[src/rtl/cpu_ctrl_pkg.sv]
// cpu_ctrl_pkg: state encoding, decoder line indices and accumulator source codes for cpu_ctrl_seq
//   S_STEP exists only when CPU_CTRL_SINGLE_STEP_EN is defined.
package cpu_ctrl_pkg;
  typedef enum logic [3:0] {
    S_IDLE,
    S_FETCH,
    S_DECODE,
    S_EXEC,
    S_IMM,
    S_IO_IN,
    S_IO_OUT,
    S_HALT,
`ifdef CPU_CTRL_SINGLE_STEP_EN
    S_FAULT,
    S_STEP
`else
    S_FAULT
`endif
  } state_t;
  localparam int D_MOVA = 0;
  localparam int D_MOVB = 1;
  localparam int D_MOVC = 2;
  localparam int D_MOVD = 3;
  localparam int D_ADD  = 4;
  localparam int D_SUB  = 5;
  localparam int D_JMP  = 6;
  localparam int D_JG   = 7;
  localparam int D_IN1  = 8;
  localparam int D_OUT1 = 9;
  localparam int D_MOVI = 10;
  localparam int D_HALT = 11;
  localparam logic [1:0] ACC_ALU = 2'd0;
  localparam logic [1:0] ACC_IN  = 2'd1;
  localparam logic [1:0] ACC_IMM = 2'd2;
  function automatic logic is_onehot(input logic [11:0] v);
    return v != '0 && (v & (v - 12'd1)) == '0;
  endfunction
endpackage

[src/rtl/cpu_wait_timer.sv]
// cpu_wait_timer: memory wait-state counter with timeout flag
//   clk, rst_n (async active-low), clr (sync clear), en (count a wait cycle),
//   expired (this wait cycle is the MAX-th one)
module cpu_wait_timer #(
  parameter int MAX = 15
) (
  input  logic clk,
  input  logic rst_n,
  input  logic clr,
  input  logic en,
  output logic expired
);
  logic [7:0] cnt;
  always_ff @(posedge clk or negedge rst_n)
    if (!rst_n) cnt <= '0;
    else if (clr) cnt <= '0;
    else if (en) cnt <= cnt + 8'd1;
  assign expired = en && cnt == 8'(MAX - 1);
endmodule

[src/rtl/cpu_ctrl_seq.sv]
// cpu_ctrl_seq: multi-cycle fetch/decode/execute sequencer for the 4-bit-opcode CPU
//   in : clk, rst_n (async active-low), start, mem_ack, dec_vec[11:0], gt_flag, in_valid, out_ready
//        step (only with CPU_CTRL_SINGLE_STEP_EN)
//   out: mem_rd, ir_ld, imm_ld, pc_inc, pc_ld, dec_en, reg_we, reg_sel[1:0], acc_ld, alu_sub,
//        acc_src[1:0], in_ready, out_valid, halted, fault, illegal, insn_cnt[CNT_W-1:0]
//   CPU_CTRL_SINGLE_STEP_EN: park in STEP after each retire until step=1.
module cpu_ctrl_seq
  import cpu_ctrl_pkg::*;
#(
  parameter int MEM_WAIT_MAX = 15,
  parameter int CNT_W        = 16
) (
  input  logic             clk,
  input  logic             rst_n,
  input  logic             start,
  input  logic             mem_ack,
  input  logic [11:0]      dec_vec,
  input  logic             gt_flag,
  input  logic             in_valid,
  input  logic             out_ready,
`ifdef CPU_CTRL_SINGLE_STEP_EN
  input  logic             step,
`endif
  output logic             mem_rd,
  output logic             ir_ld,
  output logic             imm_ld,
  output logic             pc_inc,
  output logic             pc_ld,
  output logic             dec_en,
  output logic             reg_we,
  output logic [1:0]       reg_sel,
  output logic             acc_ld,
  output logic             alu_sub,
  output logic [1:0]       acc_src,
  output logic             in_ready,
  output logic             out_valid,
  output logic             halted,
  output logic             fault,
  output logic             illegal,
  output logic [CNT_W-1:0] insn_cnt
);
`ifdef CPU_CTRL_SINGLE_STEP_EN
  localparam state_t RET_ST = S_STEP;
`else
  localparam state_t RET_ST = S_FETCH;
`endif
  state_t state, nxt;
  logic [11:0] dec_q, op;
  logic retire, expired, wait_en;
  assign wait_en = (state == S_FETCH || state == S_IMM) && !mem_ack;
  cpu_wait_timer #(.MAX(MEM_WAIT_MAX)) u_timer (
    .clk    (clk),
    .rst_n  (rst_n),
    .clr    (nxt != state),
    .en     (wait_en),
    .expired(expired)
  );
  // zero or multi-hot decode collapses to a NOP with no strobes
  assign op = is_onehot(dec_q) ? dec_q : '0;
  always_ff @(posedge clk or negedge rst_n)
    if (!rst_n) begin
      state    <= S_IDLE;
      dec_q    <= '0;
      insn_cnt <= '0;
    end else begin
      state <= nxt;
      if (state == S_DECODE) dec_q <= dec_vec;
      if (retire) insn_cnt <= insn_cnt + CNT_W'(1);
    end
  always_comb begin
    nxt       = state;
    retire    = 1'b0;
    mem_rd    = 1'b0;
    ir_ld     = 1'b0;
    imm_ld    = 1'b0;
    pc_inc    = 1'b0;
    pc_ld     = 1'b0;
    dec_en    = 1'b0;
    reg_we    = 1'b0;
    reg_sel   = 2'd0;
    acc_ld    = 1'b0;
    alu_sub   = 1'b0;
    acc_src   = ACC_ALU;
    in_ready  = 1'b0;
    out_valid = 1'b0;
    halted    = 1'b0;
    fault     = 1'b0;
    illegal   = 1'b0;
    unique case (state)
      S_IDLE: nxt = start ? S_FETCH : S_IDLE;
      S_FETCH: begin
        mem_rd = 1'b1;
        ir_ld  = mem_ack;
        pc_inc = mem_ack;
        nxt    = mem_ack ? S_DECODE : expired ? S_FAULT : S_FETCH;
      end
      S_DECODE: begin
        dec_en = 1'b1;
        nxt    = S_EXEC;
      end
      S_EXEC: begin
        illegal = !is_onehot(dec_q);
        reg_we  = |op[D_MOVD:D_MOVA];
        reg_sel = {op[D_MOVC] | op[D_MOVD], op[D_MOVB] | op[D_MOVD]};
        acc_ld  = op[D_ADD] | op[D_SUB];
        alu_sub = op[D_SUB];
        pc_ld   = op[D_JMP] | (op[D_JG] & gt_flag);
        retire  = !(op[D_IN1] | op[D_OUT1] | op[D_MOVI]);
        nxt     = op[D_IN1] ? S_IO_IN : op[D_OUT1] ? S_IO_OUT : op[D_MOVI] ? S_IMM :
                  op[D_HALT] ? S_HALT : RET_ST;
      end
      S_IMM: begin
        mem_rd  = 1'b1;
        imm_ld  = mem_ack;
        pc_inc  = mem_ack;
        acc_ld  = mem_ack;
        acc_src = mem_ack ? ACC_IMM : ACC_ALU;
        retire  = mem_ack;
        nxt     = mem_ack ? RET_ST : expired ? S_FAULT : S_IMM;
      end
      S_IO_IN: begin
        in_ready = 1'b1;
        acc_ld   = in_valid;
        acc_src  = in_valid ? ACC_IN : ACC_ALU;
        retire   = in_valid;
        nxt      = in_valid ? RET_ST : S_IO_IN;
      end
      S_IO_OUT: begin
        out_valid = 1'b1;
        retire    = out_ready;
        nxt       = out_ready ? RET_ST : S_IO_OUT;
      end
      S_HALT: halted = 1'b1;
      S_FAULT: fault = 1'b1;
`ifdef CPU_CTRL_SINGLE_STEP_EN
      S_STEP: nxt = step ? S_FETCH : S_STEP;
`endif
      default: nxt = S_IDLE;
    endcase
  end
endmodule

[config.mk]
export PLATFORM = asap7
export DESIGN_NAME = cpu_ctrl_seq
export DESIGN_NICKNAME = d
export VERILOG_FILES = /design/src/rtl/cpu_ctrl_pkg.sv /design/src/rtl/cpu_wait_timer.sv /design/src/rtl/cpu_ctrl_seq.sv
export SDC_FILE = /design/constraint.sdc
export NUM_CORES = 1
export LEC_CHECK = 0
export ABC_AREA = 1
export BUFFER_PORTS_ARGS = -buffer_cell BUFx2_ASAP7_75t_R
export CORE_AREA = 1 1 12.1 12.3
export CORNER = WC
export DETAILED_ROUTE_END_ITERATION = 8
export DIE_AREA = 0 0 13.1 13.3
export HOLD_SLACK_MARGIN = 10.0
export PLACE_DENSITY = 0.6
export SYNTH_ARGS = -nofsm -noshare
export SYNTH_HDL_FRONTEND = slang
export SYNTH_HIERARCHICAL = 1
export SYNTH_MINIMUM_KEEP_SIZE = 0
export SYNTH_SLANG_ARGS = --single-unit
export TNS_END_PERCENT = 20
[constraint.sdc]
# times in ps, capacitances in fF
create_clock -name clk -period 780 [get_ports clk]
set_clock_uncertainty 15 [all_clocks]
set_input_delay 234 -clock clk [delete_from_list [all_inputs] [get_ports clk]]
set_output_delay 234 -clock clk [all_outputs]
set_load 0.5 [all_outputs]
==> impl_metrics.csv <==
group,metric,value,unit
pwr,ir_drop,0.714,mV
cells_and_area,nNetsFinal,451,
setup_path,path_class,"reg -> out",
job,maxCapViolations,0,
setup_path,crit_family,"simple AND/OR/NAND/NOR gates",
setup_path,path_max_fanout,4,
setup_path,end_kind,"output port",
cells_and_area,syn_to_final_growth,22.0,%
cells_and_area,n_antenna_cell,0,
clock_tree,postCtsHoldBufs,0,
routing,drc_errors,0,
synth,yosysSeqAreaShare,36.0,%
sta,slew_viol_final,0,
synth,ys_warn_count,33,
sta,rsz0062_at_grt,"false",
routing,via_count,2954,
routing,viasPerCell,5.74,
grt,grt_overflow_total,0,
clock_tree,cts_tree,"built",
sta,min_period,757,ps
synth,synth_ff_type,"DFFASRHQNx1",
grt,grt_pass1_wl,1290,um
setup_path,crit_path_cell_trace,"NAND2x1, NOR2x1, NAND2x1, OAI21x1, NOR2x1, AND4x2, AND2x2, BUFx2",
clock_tree,clk_latency,81,ps
synth,synthTopCellsByArea,"DFFASRHQNx1, NOR2x1, NAND2x1, OAI21x1, XOR2x2",
routing,wl,758,um
routing,dr.pass1.iters,3,
pwr,p_total,0.0000615,W
synth,syn-cell-area,42.1,um2
setup_path,critPathBufInv,1,
synth,synth_cell_types,28,
sta,final-setup-viol-count,0,
clock_tree,h-tree-depth,2,
sta,timing.fmax,1.32,GHz
floorplan,rows,41,
sta,period_share,97.1,%
synth,yosys.area.top_type,"DFFASRHQNx1",
floorplan,initial_core_util,34.4,%
cells_and_area,final_core_util,42.0,%
floorplan,die_h,13.3,um
routing,ant_nets,0,
floorplan,die_w,13.1,um
synth,synth-seq-cells,40,
routing,routedWlPerCell,1.47,um
cells_and_area,layout_commonest_cell,"BUFx2",
setup_path,arrival,508,ps
place,gp_congestion,0.512,
clock_tree,cts.sinks,40,
sta,worst_slew_pin_slew,183,ps
cells_and_area,final_cell_mix,"BUFx2, NOR2x1, INVx1, NAND2x1",
grt,grt_max_degree,27,
cells_and_area,fin_area,51.4,um2
synth,avgSynthCellArea,0.129,um2
synth,synthCells,326,
setup_path,cp-start-kind,"flop",
place,dpl_cell_area,49.8,um2
routing,m3_length,348,um
routing,m4WireLength,69,um
cells_and_area,drive_above_1_share,29.6,%
pwr,powerDensity,1200,mW/mm2
routing,dr.first_iter.drc_count,48,
routing,m2_length,320,um
setup_path,cp.required,531,ps
clock_tree,cts_made_buffers,5,
setup_path,crit_slowest_cell,"DFFASRHQNx1",
grt,track_usage,5.55,%
setup_path,worst_path_largest_cell_delay,118,ps
cells_and_area,ff_latch_area,15.2,um2
hold_path,hp-class,"reg -> reg",
grt,grt_pass1_vias,2882,
floorplan,dieArea,174,um2
floorplan,core_area,123,um2
place,dp_hpwl,602,um
synth,async_flop_share,100,%
sta,relSlewSlack,42.8,%
pwr,p_leak,649,nW
place,place.port_buffers,52,
floorplan,num_io_pins,53,
cells_and_area,fillers,684,
clock_tree,clockBufferDepth,2,
clock_tree,cts_root_buf,"BUFx4",
clock_tree,cts.clk_slew.worst_paths,35,ps
run_status,status,"complete, no violations",
cells_and_area,multi_input_area,23.7,um2
sta,hold_viol_final,0,
synth,synth_top_area_share,36.0,%
cell families after synthesis:
group,synth area share (%)
simple gates,34.9
buf+inv,8.10
flops,36.0
compound gates,16.2
other cells,0.208
xor+xnor,4.57
cell usage after synthesis, types with 2 or more instances:
cell type and number:
DFFASRHQNx1 40, INVx1 43, NAND3x1 7, NOR2x2 6, TIEHIx1 2, AND2x2 13, OAI21x1 24, XOR2x2 12
AND3x1 16, NOR3x1 3, INVx3 2, OR3x1 2, INVx2 3, AND4x1 3, BUFx2 9, NAND2x2 4
AOI21x1 14, NAND2x1 42, BUFx6f 2, AO21x1 20, NOR2x1 52
stage by stage:
step	cells	TNS (ps)	hold slack [ps]	setup slack, ps
2_1_floorplan	364	0	64.2	1.89
3_3_place_gp	498	0	66.3	26.4
3_5_place_dp	498	0	68.2	18.4
4_1_cts	510	-2.08	67.8	-2.08
5_1_grt	515	0	70.7	1.73
6_report	515	0	66.2	22.9
report_power, final:
part / leakage (nW) / total, W / internal (W) / switching (W)
logic: 556 / 0.00000421 / 0.00000108 / 0.00000258
clock network: 13.4 / 0.0000296 / 0.0000144 / 0.0000152
registers: 79.4 / 0.0000277 / 0.0000277 / 0
cell type report:
type                       count  area share, %
clock buffer                   8           1.62
inverter                      48           4.28
multi-input combinational    224           46.1
sequential                    40           29.5
tap                           82           4.65
tie                           40           3.40
timing repair buffer          73           10.5
path summary, 6_finish.rpt:
check | to | startpoint | cells after the start | slack [ps]
setup / recovery | reg_sel[1] | dec_q[10]$_DFFE_PN0P_ | 8 | 23
hold / removal | insn_cnt[5]$_DFFE_PN0P_ | insn_cnt[5]$_DFFE_PN0P_ | 1 | 66
setup reg to reg | u_timer/cnt[2]$_DFFE_PN0P_ | state[2]$_DFF_PN0_ | 18 | 37
hold reg to reg | insn_cnt[5]$_DFFE_PN0P_ | insn_cnt[5]$_DFFE_PN0P_ | 1 | 66
max in group asynchronous | dec_q[3]$_DFFE_PN0P_ | rst_n | 2 | 446
min in group asynchronous | insn_cnt[6]$_DFFE_PN0P_ | rst_n | 1 | 157
metal layers:
metal	track usage, %	vias to the layer above	share of wire [%]
M1	-	1187	-
M2	13.1	1632	42
M3	10.4	113	46
M4	2.66	22	9.1
M5	1.24	0	2.5
M6	0	0	0
M7	0	-	0
what timing repair did:
item | in CTS | in global routing
pin swaps | 0 | 1
gates resized for setup | 0 | 3
setup endpoints to repair | 6 | 6
setup buffers | 4 | 5
state kept, by name, indices dropped and copies added, names as in the netlist:
signal,count
u_timer/cnt,8
state,4
dec_q,12
insn_cnt,16
No activity file was read; power rests on OpenSTA's default activity.
